[src/rtl/cpu_types_pkg.sv]
// Shared CPU datapath types: machine word and instruction-fetch state encoding.
package cpu_types_pkg;

  typedef logic [31:0] word_t;

  typedef enum logic {
    RUN    = 1'b0,
    HALTED = 1'b1
  } fetch_state_t;

  localparam word_t WORD_MAX = 32'hFFFF_FFFF;

endpackage

[src/rtl/fetch_unit.sv]
// Instruction fetch stage: owns the PC, a pending-redirect slot for redirects
// that arrive while the hazard unit is stalling, the RUN/HALTED state and a
// saturating count of valid fetches.
module fetch_unit
  import cpu_types_pkg::*;
#(
  parameter word_t PC_INIT = 32'h0000_0000
) (
  input  logic        CLK,
  input  logic        nRST,
  input  logic        ihit,
  input  logic [31:0] imemload,
  input  logic        stall,
  input  logic        redirect,
  input  logic [31:0] redirect_pc,
  input  logic        halt,
  output logic        imemREN,
  output logic [31:0] imemaddr,
  output logic [31:0] instr_out,
  output logic [31:0] pcp4_out,
  output logic        fetch_valid,
  output logic        flush_out,
  output logic [31:0] fetch_count
);

  fetch_state_t state;
  word_t        pc;
  word_t        pend_pc;
  logic         pend_valid;
  word_t        count;
  logic         run;
  logic         redir_eff;

  // Branch targets are always word aligned; low bits from the ALU are dropped.
  function automatic word_t align_word(input word_t addr);
    return {addr[31:2], 2'b00};
  endfunction

  // Counter increment that sticks at the all-ones value instead of wrapping.
  function automatic word_t sat_inc(input word_t value);
    return (value == WORD_MAX) ? value : value + 32'd1;
  endfunction

  // Decode of the current-cycle fetch qualification and flush request.
  always_comb begin
    run         = (state == RUN);
    redir_eff   = redirect | (pend_valid & ~stall);
    fetch_valid = run & ihit & ~stall & ~halt & ~redir_eff;
    flush_out   = run & redir_eff & ~halt;
  end

  assign imemREN   = run;
  assign imemaddr  = pc;
  assign instr_out = imemload;
  assign pcp4_out  = pc + 32'd4;
  assign fetch_count = count;

  // PC / pending-redirect / state update, highest-priority event first.
  always_ff @(posedge CLK or negedge nRST) begin
    if (!nRST) begin
      state      <= RUN;
      pc         <= PC_INIT;
      pend_pc    <= '0;
      pend_valid <= 1'b0;
    end else if (state == RUN) begin
      if (halt) begin
        state <= HALTED;
      end else if (redirect && stall) begin
        // Last redirect seen during a stall wins; pc waits for the stall to drop.
        pend_pc    <= align_word(redirect_pc);
        pend_valid <= 1'b1;
      end else if (redirect) begin
        pc         <= align_word(redirect_pc);
        pend_valid <= 1'b0;
      end else if (pend_valid && !stall) begin
        pc         <= pend_pc;
        pend_valid <= 1'b0;
      end else if (ihit && !stall) begin
        pc <= pc + 32'd4;
      end
    end
  end

  // Count every cycle that hands a real instruction to IF/ID.
  always_ff @(posedge CLK or negedge nRST) begin
    if (!nRST) begin
      count <= '0;
    end else if (fetch_valid) begin
      count <= sat_inc(count);
    end
  end

endmodule

[config.mk]
export PLATFORM = asap7
export DESIGN_NAME = fetch_unit
export DESIGN_NICKNAME = d
export VERILOG_FILES = /design/src/rtl/cpu_types_pkg.sv /design/src/rtl/fetch_unit.sv
export SDC_FILE = /design/constraint.sdc
export NUM_CORES = 1
export LEC_CHECK = 0
export ABC_AREA = 1
export BUFFER_PORTS_ARGS = -buffer_cell BUFx2_ASAP7_75t_R
export CAP_MARGIN = 20
export CORE_MARGIN = 0.5
export CORE_UTILIZATION = 55
export CORNER = BC
export DETAILED_ROUTE_END_ITERATION = 7
export GPL_TIMING_DRIVEN = 0
export PLACE_DENSITY = 0.83
export RECOVER_POWER = 100
export SLEW_MARGIN = 20
export SYNTH_ARGS = -nofsm -noshare
export SYNTH_HDL_FRONTEND = slang
export SYNTH_SLANG_ARGS = --single-unit
[constraint.sdc]
# times in ps, capacitances in fF
create_clock -name CLK -period 280 [get_ports CLK]
set_clock_uncertainty 15 [all_clocks]
set_input_delay 42 -clock CLK [delete_from_list [all_inputs] [get_ports CLK]]
set_output_delay 42 -clock CLK [all_outputs]
set_load 0.5 [all_outputs]
==> results.sh, run 1 <==
export IMPL_yosys_area_top_type_share_pct=37.0
export IMPL_drt_pass1_iterations=4
export IMPL_drv_cap=0
export IMPL_worstPathMaxFanout=4
export IMPL_die_height_um=14.2
export IMPL_ant_nets=0
export IMPL_cts_root_buf="BUFx4"
export IMPL_cts_buffers=9
export IMPL_drive_gt1_share_pct=39.2
export IMPL_synth_largest_area_cell="DFFASRHQNx1"
export IMPL_grt_setup_unrepaired="true"
export IMPL_die_area_um2=202
export IMPL_syn_area_um2=96.2
export IMPL_syn_inst=755
export IMPL_synth_seq_cells=94
export IMPL_cts_htree_levels=3
export IMPL_routed_wl_m3_um=1190
export IMPL_period_needed_ps=291
export IMPL_p_total_mw=0.904
export IMPL_slew_violations=0
export IMPL_finalHoldViolations=0
export IMPL_hold_ws_ps=2.76
export IMPL_critical_path_class="reg -> out"
export IMPL_synth_cell_types=26
export IMPL_post_route_period_util_pct=104
export IMPL_setup_viol=13
export IMPL_die_w_um=14.2
export IMPL_holdCritPathClass="in -> reg"
export IMPL_clock_sinks=94
export IMPL_crit_required_ps=223
export IMPL_p_per_area_nw_per_um2=7120
export IMPL_clk_pin_slew_worst_paths_ps=21
export IMPL_worstHoldStart="redirect_pc[27]"
export IMPL_syn2layout_area_growth_pct=31.9
export IMPL_tightest_slew_ps=157
export IMPL_clock_latency_ps=50
export IMPL_regToRegStartpoint="fetch_count[4]"
export IMPL_grt_total_usage_pct=13.9
export IMPL_grt_pass1_wl_um=3470
export IMPL_fill_cells=874
export IMPL_fin_ws_ps=-11.3
export IMPL_routed_wl_um=2300
export IMPL_grt_max_degree=44
export IMPL_portBuffers=161
export IMPL_diodes=0
export IMPL_worst_setup_path_end_kind="primary output"
export IMPL_dp_hpwl_um=1700
export IMPL_final_nets=1193
export IMPL_status="complete, but fails checks"
export IMPL_yosysWarnings=1
export IMPL_ir_drop_mv=3.36
export IMPL_grt_pass1_vias=7256
export IMPL_crit_arrival_ps=234
export IMPL_p_leak_nw=75.5
export IMPL_cts_tree="built"
export IMPL_synth_area_per_cell_um2=0.127
export IMPL_grt_overflow_total=0
export IMPL_initialDrtViolationCount=119
export IMPL_rows=48
export IMPL_vias=7886
export IMPL_routed_via_density=6.44
export IMPL_fmax_mhz=3430
export IMPL_coreArea_um2=171
export IMPL_start_util_pct=56.3
export IMPL_yosys_top_cells_area="DFFASRHQNx1, NOR2x1, AOI21x1"
export IMPL_pin_count=201
export IMPL_drc=0
export IMPL_wl_per_cell_um=1.88
export IMPL_synth_seq_area_share_pct=37.0
export IMPL_slew_limit_headroom_pct=50.8
export IMPL_clk_path_buf_depth=2
export IMPL_violations="negative setup slack"
export IMPL_gp_congestion=0.607
export IMPL_crit_start="imemaddr[4]"
export IMPL_routedLengthm2_um=704
export IMPL_startpoint_type="flop"
export IMPL_wl_m4_um=308
placed cells by master (no fill, tap or decap), types with 8 or more instances in the layout:
| cell type | n |
|---|---|
| BUFx3 | 80 |
| AND3x1 | 15 |
| AOI21x1 | 94 |
| OAI21x1 | 29 |
| AO21x1 | 57 |
| BUFx4 | 9 |
| NAND2x1 | 56 |
| INVx1 | 83 |
| NAND2x2 | 8 |
| DFFASRHQNx1 | 94 |
| XOR2x2 | 37 |
| TIEHIx1 | 94 |
| BUFx2 | 244 |
| NOR2x2 | 16 |
| AND2x2 | 17 |
| NOR2x1 | 142 |
area by class of cell:
class | instances | area [um2] | area share, %
inverters | 90 | 4.04 | 3.18
clock inverters | 3 | 0.248 | 0.195
well taps | 96 | 2.80 | 2.21
plain buffers | 68 | 5.19 | 4.09
clock buffers | 13 | 1.79 | 1.41
multi-input cells | 501 | 52.6 | 41.5
repair buffers | 261 | 20.3 | 16.0
flip-flops and latches | 94 | 35.6 | 28.1
tie cells | 98 | 4.29 | 3.38
power breakdown:
group	switching, mW	leakage [nW]	internal (mW)	total [mW]
sequential	0.00675	11.1	0.378	0.385
clock	0.178	1.70	0.172	0.350
combinational	0.0878	62.7	0.0811	0.169
routing by layer:
layer	vias to the layer above	GRT usage, %	part of all wire, %
M2	4078	31.4	31
M3	682	29.1	52
M1	2978	-	-
M4	148	2.67	13
M5	0	4.30	4.4
M6	0	0	0
M7	-	0	0
flip-flops by register name, indices dropped and copies added, names as in the netlist:
register and flops:
imemaddr 30, state 1, pend_valid 1, fetch_count 32, pend_pc 30
critical path, stage by stage, from the launching register on:
cell	delay [ps]
DFFASRHQNx1	54
NOR2x1	19
NAND2x2	19
NOR2x2	15
NAND2x2	18
BUFx3	16
XOR2x2	24
INVx1	6
BUFx3	12
kinds of logic (layout without fill, tap and decap cells):
| kind of cell | after synthesis | count (layout) | synth area share (%) |
|---|---|---|---|
| xor+xnor | 37 | 37 | 6.17 |
| compound gates | 191 | 191 | 21.4 |
| buf+inv | 158 | 435 | 9.50 |
| other cells | 2 | 98 | 0.0909 |
| flops | 94 | 94 | 37.0 |
| simple gates | 273 | 273 | 25.8 |
synth_stat cells:
cell,n
OR4x1,3
OAI21x1,29
NAND2x1,62
DFFASRHQNx1,94
TIELOx1,1
AND2x2,21
AOI22x1,4
BUFx3,2
AO21x1,57
AND3x1,15
OR2x2,1
BUFx6f,2
NOR2x1,154
BUFx4f,1
TIEHIx1,1
INVx1,88
INVx2,2
NOR2x2,4
NAND3x1,2
AND4x1,5
OA21x2,7
NOR3x1,4
XOR2x2,37
BUFx2,63
AOI21x1,94
NAND2x2,2
final timing paths:
check / to / slack [ps] / depth (start not counted)
max in group asynchronous: fetch_count[24] / 111 / 5
hold reg to reg: fetch_count[31] / 26 / 1
setup / recovery: pcp4_out[15] / -11 / 8
setup reg to reg: fetch_count[0] / 10 / 9
min in group asynchronous: imemaddr[12] / 17 / 4
hold / removal: pend_pc[27] / 3 / 3
per-stage QoR:
| step | instance area (um2) | setup WS, ps | utilization (%) | TNS (ps) | instances |
|---|---|---|---|---|---|
| final | 127 | -11.3 | 74.3 | -80.8 | 1224 |
| after global routing | 127 | -19.9 | 74.3 | -241 | 1224 |
| after CTS | 124 | -13.3 | 72.6 | -94.7 | 1193 |
| after detailed placement | 116 | 6.00 | 67.7 | 0 | 1110 |
| after global placement | 115 | 8.35 | 67.3 | 0 | 1108 |
| after floorplan | 100 | 29.3 | - | 0 | 851 |
what timing repair did:
item                                    4_1_cts  5_1_grt
setup buffers                                33       26
endpoints found under the setup margin       22       34
pin swaps                                    24       35
hold buffers                                 34        5
gates resized for setup                      26       23
endpoints found under the hold margin        74        5
No activity file was read; power rests on OpenSTA's default activity.
==> run 2: changes to the inputs <==
--- a/config.mk
+++ b/config.mk
@@ -8,6 +8,7 @@
 export ABC_AREA = 1
 export BUFFER_PORTS_ARGS = -buffer_cell BUFx2_ASAP7_75t_R
 export CAP_MARGIN = 20
+export CORE_ASPECT_RATIO = 0.7
 export CORE_MARGIN = 0.5
 export CORE_UTILIZATION = 55
 export CORNER = BC
==> run 2 against run 1 <==
The flow still finishes with violations (negative setup slack). Register-to-register slack lost 12 ps. Hold slack lost 0.78 ps. Wire length rose by 3.0%. Clock-buffer cell count down 1. Critical path depth decreased by 1. First-iteration DRC count fell by 26%. Total power fell by 4.7%. Non-clock buffer count grew 19. Critical path type unchanged. Critical endpoint is now pcp4_out[17].
==> results.sh, run 2 (same netlist as run 1, synthesis figures left out) <==
export IMPL_holdCritPathClass="in -> reg"
export IMPL_grt_overflow_total=0
export IMPL_hold_ws_ps=1.98
export IMPL_p_per_area_nw_per_um2=6760
export IMPL_die_w_um=16.8
export IMPL_worst_setup_path_end_kind="primary output"
export IMPL_diodes=0
export IMPL_tightest_slew_ps=176
export IMPL_post_dp_cell_area_um2=115
export IMPL_die_area_um2=203
export IMPL_startpoint_type="flop"
export IMPL_post_route_period_util_pct=106
export IMPL_fin_area_um2=128
export IMPL_finalNonFillerCells=1227
export IMPL_mostFrequentLayoutCells="BUFx2, NOR2x1, AOI21x1, DFFASRHQNx1, TIEHIx1"
export IMPL_initialDrtViolationCount=88
export IMPL_drt_pass1_iterations=4
export IMPL_drc=0
export IMPL_rows=40
export IMPL_clk_pin_slew_worst_paths_ps=23
export IMPL_cts_buffers=9
export IMPL_final_common_cell="BUFx2"
export IMPL_fmax_mhz=3370
export IMPL_vias=8183
export IMPL_period_needed_ps=296
export IMPL_die_height_um=12.1
export IMPL_ant_nets=0
export IMPL_clock_latency_ps=51
export IMPL_p_leak_nw=76.5
export IMPL_grt_setup_unrepaired="true"
export IMPL_fin_ws_ps=-16.3
export IMPL_routed_via_density=6.67
export IMPL_ir_drop_mv=4.26
export IMPL_crit_required_ps=223
export IMPL_clock_sinks=94
export IMPL_slew_limit_headroom_pct=45.1
export IMPL_slew_violations=0
export IMPL_grt_pass1_vias=7381
export IMPL_whs_path_depth=3
export IMPL_cts_htree_levels=3
export IMPL_drive_gt1_share_pct=39.9
export IMPL_setup_viol=22
export IMPL_worstPathMaxFanout=4
export IMPL_grt_pass1_wl_um=3610
export IMPL_syn2layout_area_growth_pct=32.5
export IMPL_drv_cap=0
export IMPL_start_util_pct=56.5
export IMPL_portBuffers=161
export IMPL_grt_max_degree=49
export IMPL_postLayoutCoreUtil_pct=74.9
export IMPL_cts_tree="built"
export IMPL_wl_per_cell_um=1.93
export IMPL_routed_wl_um=2370
export IMPL_dpl_cell_count=1094
export IMPL_grt_total_usage_pct=13.9
export IMPL_final_nets=1212
export IMPL_crit_arrival_ps=239
export IMPL_fin_setup_tns_ps=-144
export IMPL_largest_reg_flops=32
export IMPL_coreArea_um2=170
export IMPL_dp_hpwl_um=1740
export IMPL_finalHoldViolations=0
export IMPL_status="complete, but fails checks"
export IMPL_violations="negative setup slack"
export IMPL_gp_congestion=0.590
export IMPL_cts_root_buf="BUFx4"
export IMPL_fill_cells=911
export IMPL_pin_count=201
export IMPL_worstRegToRegCells=9
export IMPL_critical_path_class="reg -> out"
export IMPL_clk_path_buf_depth=2
-- run 2: final timing paths --
check | from | to | slack, ps
max | imemaddr[4] | pcp4_out[17] | -16
min reg2reg | fetch_count[31] | fetch_count[31] | 26
max in group asynchronous | nRST | imemaddr[20] | 73
max reg2reg | fetch_count[1] | fetch_count[30] | -2
min | redirect_pc[5] | pend_pc[5] | 2
min in group asynchronous | nRST | fetch_count[6] | 37
-- run 2: layout make-up --
cell class	instances	area, um2	share of cell area [%]
clock buffers	12	1.34	1.05
repair buffers	280	21.7	17.0
flip-flops and latches	94	35.6	27.9
multi-input cells	501	52.5	41.2
inverters	90	4.05	3.18
well taps	80	2.33	1.83
clock inverters	4	0.365	0.286
tie cells	98	4.29	3.36
plain buffers	68	5.23	4.10
-- run 2: repair_timing --
item                                    CTS  global route
gates resized for setup                  30            20
setup buffers                            34            35
hold endpoints to repair                101            11
pin swaps                                22            28
cloned                                    0             0
endpoints found under the setup margin   26            33
hold buffers                             37            11
-- run 2: routing by layer --
metal	track usage [%]	vias to the layer above	routed length (um)	share of wire [%]
M2	35.8	4330	870	37
M5	2.84	0	67	2.8
M4	4.68	111	366	15
M7	0	-	0	0
M3	25.4	727	1070	45
M6	0	0	0	0
M1	-	3015	-	-
-- run 2: per-stage QoR --
step / power, mW / worst slack [ps]
after detailed placement: 0.539 / 4.18
after global routing: 0.884 / -19.0
after floorplan: 0.479 / 29.3
final: 0.862 / -16.3
after global placement: 0.536 / 7.47
after CTS: 0.854 / -10.7
-- run 2: power breakdown --
group          switching (mW)  total, mW  internal, mW  leakage, nW
registers             0.00636      0.385         0.379         11.1
logic                  0.0885      0.171        0.0822         64.1
clock network           0.182      0.306         0.124         1.31
-- run 2: worst max-delay path, cell delays in order (launching register included) --
cell	delay (ps)
DFFASRHQNx1	53
INVx1	18
NAND2x1	21
NOR2x2	20
NAND2x2	20
BUFx3	16
XOR2x2	25
BUFx3	12
==> run 3: changes to the inputs <==
--- a/config.mk
+++ b/config.mk
@@ -5,12 +5,11 @@
 export SDC_FILE = /design/constraint.sdc
 export NUM_CORES = 1
 export LEC_CHECK = 0
-export ABC_AREA = 1
 export BUFFER_PORTS_ARGS = -buffer_cell BUFx2_ASAP7_75t_R
 export CAP_MARGIN = 20
 export CORE_ASPECT_RATIO = 0.7
 export CORE_MARGIN = 0.5
-export CORE_UTILIZATION = 55
+export CORE_UTILIZATION = 54
 export CORNER = BC
 export DETAILED_ROUTE_END_ITERATION = 7
 export GPL_TIMING_DRIVEN = 0
==> run 3 against run 2 <==
The flow finishes with violations (negative hold slack, negative setup slack). Synthesized cell count down 12%. Die area is 4.1% lower. Worst setup slack got worse by 38 ps. Sequential share of layout area increased by 2.0 points. Area after synthesis fell by 6.1%. Total power is 14% lower. Clock power shrank 6%. Non-clock buffer count fell by 22. First-iteration DRC count up 110%. Sequential power decreased by 7.5%. Clock-buffer cell count is the same. Register-to-register slack gained 6 ps.
==> results.sh, run 3 <==
export IMPL_diodes=0
export IMPL_synth_seq_area_share_pct=39.5
export IMPL_grt_total_usage_pct=14.8
export IMPL_routed_wl_m3_um=1070
export IMPL_synth_cell_types=45
export IMPL_cts_htree_levels=3
export IMPL_syn_inst=666
export IMPL_grt_overflow_total=0
export IMPL_slew_limit_headroom_pct=41.8
export IMPL_drt_pass1_iterations=4
export IMPL_start_util_pct=55.7
export IMPL_globalRoutem3Util_pct=26.8
export IMPL_clkPwrFrac_pct=38.8
export IMPL_sw_frac_of_total_pct=30.1
export IMPL_synth_flop_cell="DFFASRHQNx1"
export IMPL_yosysMostFrequentCell="DFFASRHQNx1"
export IMPL_grt_pass1_wl_um=3600
export IMPL_status="complete, but fails checks"
export IMPL_dp_hpwl_um=1710
export IMPL_tightest_slew_ps=186
export IMPL_fin_area_um2=119
export IMPL_syn_area_um2=90.3
export IMPL_seq_power_share_pct=47.9
export IMPL_drv_cap=0
export IMPL_p_int_mw=0.519
export IMPL_synth_seq_cells=94
export IMPL_grt_setup_unrepaired="true"
export IMPL_vias=8052
export IMPL_die_w_um=16.5
export IMPL_final_nets=1098
export IMPL_cts_buffers=9
export IMPL_grt_pass1_vias=7145
export IMPL_fin_ws_ps=-54.2
export IMPL_p_per_area_nw_per_um2=6250
export IMPL_die_area_um2=194
export IMPL_yosysWarnings=1
export IMPL_ys_top_cells_by_count="DFFASRHQNx1, INVx1, BUFx2, NOR2x1, AO21x1"
export IMPL_drc=0
export IMPL_use_m2_pct=38.4
export IMPL_mostFrequentLayoutCells="BUFx2, DFFASRHQNx1, TIEHIx1"
export IMPL_startpoint_type="flop"
export IMPL_fin_setup_tns_ps=-792
export IMPL_slew_violations=0
export IMPL_initialDrtViolationCount=187
export IMPL_clock_latency_ps=50
export IMPL_routed_via_density=7.25
export IMPL_die_height_um=11.8
export IMPL_fmax_mhz=2990
export IMPL_wl_m4_um=462
export IMPL_routed_wl_um=2390
export IMPL_cts_root_buf="BUFx4"
export IMPL_ant_nets=0
export IMPL_ys_async_sr_fraction_pct=100
export IMPL_portBuffers=160
export IMPL_largest_reg_flops=32
export IMPL_cts_tree="built"
export IMPL_worstPathMaxFanout=4
export IMPL_syn2layout_area_growth_pct=31.7
export IMPL_grt_max_degree=48
export IMPL_grtUsagem4_pct=5.31
export IMPL_pin_count=201
export IMPL_final_common_cell="BUFx2"
export IMPL_grt_busiest_layer="M2"
export IMPL_drive_gt1_share_pct=45.6
export IMPL_violations="negative hold slack, negative setup slack"
export IMPL_p_total_mw=0.743
export IMPL_worst_setup_path_end_kind="primary output"
export IMPL_dp_worst_setup_slack_ps=-9.71
export IMPL_finalHoldViolations=1
export IMPL_yosys_area_top_type_share_pct=39.5
export IMPL_period_needed_ps=334
export IMPL_post_route_period_util_pct=119
export IMPL_comb_power_share_pct=13.3
export IMPL_coreArea_um2=162
export IMPL_holdCritPathClass="in -> async"
export IMPL_clock_sinks=94
export IMPL_crit_arrival_ps=277
export IMPL_clk_pin_slew_worst_paths_ps=22
export IMPL_critical_path_class="reg -> out"
export IMPL_fill_cells=824
export IMPL_gp_congestion=0.589
export IMPL_ir_drop_mv=3.64
export IMPL_synth_area_per_cell_um2=0.136
export IMPL_routedLengthm2_um=794
export IMPL_wl_per_cell_um=2.15
export IMPL_setup_viol=25
export IMPL_rows=39
export IMPL_synth_largest_area_cell="DFFASRHQNx1"
export IMPL_clk_path_buf_depth=2
export IMPL_crit_required_ps=223
export IMPL_post_dp_cell_area_um2=109
export IMPL_power_switching_mw=0.224
export IMPL_hold_ws_ps=-0.485
export IMPL_yosys_top_cells_area="DFFASRHQNx1, XNOR2x2, NOR2x1"
export IMPL_p_leak_nw=78.1
-- run 3: cell types whose count changed after synthesis, sizes merged, moves of 10 or more --
cell   before  now
NAND2      64   15
XOR2       37    1
OR3         0   48
INV        90   80
OA211       0   19
AO221       0   10
OR4         3   30
NOR2      158   51
OR5         0   11
AO21       57   46
AND3       15   28
OR2         1   15
XNOR2       0   41
AOI21      94   14
-- run 3: cell families (layout without fill, tap and decap cells) --
| kind of cell | count (synthesis) | after routing | share of synthesized area (%) |
|---|---|---|---|
| compound gates | 143 | 143 | 18.1 |
| xor+xnor | 42 | 42 | 7.67 |
| buf+inv | 151 | 421 | 10.2 |
| flops | 94 | 94 | 39.5 |
| other cells | 2 | 98 | 0.0969 |
| simple gates | 234 | 234 | 24.5 |
-- run 3: routing by layer --
layer	vias to the layer above	part of all wire (%)
M1	2854	-
M2	4184	33
M3	907	45
M4	105	19
M5	2	2.6
M6	0	0
M7	-	0
-- run 3: path summary, 6_finish.rpt --
path / from / end / slack [ps] / cells after the start
min in group CLK: redirect_pc[10] / pend_pc[10] / 2 / 3
max in group asynchronous: nRST / fetch_count[24] / 153 / 5
setup / recovery: imemaddr[5] / pcp4_out[31] / -54 / 6
setup reg to reg: imemaddr[5] / imemaddr[22] / 4 / 9
hold reg to reg: fetch_count[16] / fetch_count[16] / 28 / 1
hold / removal: nRST / pend_pc[10] / -0.5 / 4
-- run 3: layout make-up --
| type | instances | area [um2] | share of cell area, % |
|---|---|---|---|
| Buffer | 70 | 5.53 | 4.64 |
| Clock buffer | 12 | 1.34 | 1.13 |
| Clock inverter | 3 | 0.233 | 0.196 |
| Inverter | 80 | 3.53 | 2.97 |
| Multi-Input combinational cell | 419 | 46.0 | 38.6 |
| Sequential cell | 94 | 35.6 | 30.0 |
| Tap cell | 78 | 2.27 | 1.91 |
| Tie cell | 98 | 4.29 | 3.60 |
| Timing Repair Buffer | 256 | 20.2 | 17.0 |
-- run 3: power groups by stage --
stage	clock, mW	sequential (mW)	combinational, mW
2_1_floorplan	0	0.367	0.0429
3_3_place_gp	0	0.369	0.0819
3_5_place_dp	0	0.367	0.0865
4_1_cts	0.290	0.356	0.0969
5_1_grt	0.304	0.356	0.103
6_report	0.289	0.356	0.0986
-- run 3: repair_timing --
action                                  in CTS  in global routing
gates resized for setup                     34                 12
pin swaps                                   18                 15
endpoints found under the hold margin      128                 12
hold buffers                                34                 12
setup buffers                               30                 17
endpoints found under the setup margin      24                 26
cloned                                       1                  0
-- run 3: per-stage QoR --
stage,util (%),cells
final,73.4,1110
after CTS,72.3,1082
after global routing,73.4,1110
after global placement,66.9,1000
after floorplan,-,762
after detailed placement,67.3,1002
-- run 3: critical path: stages, from the launching register on --
cell and delay (ps):
DFFASRHQNx1 54, OR4x1 35, OR5x1 41, OR4x2 40, OR2x2 22, XNOR2x2 21
BUFx3 11
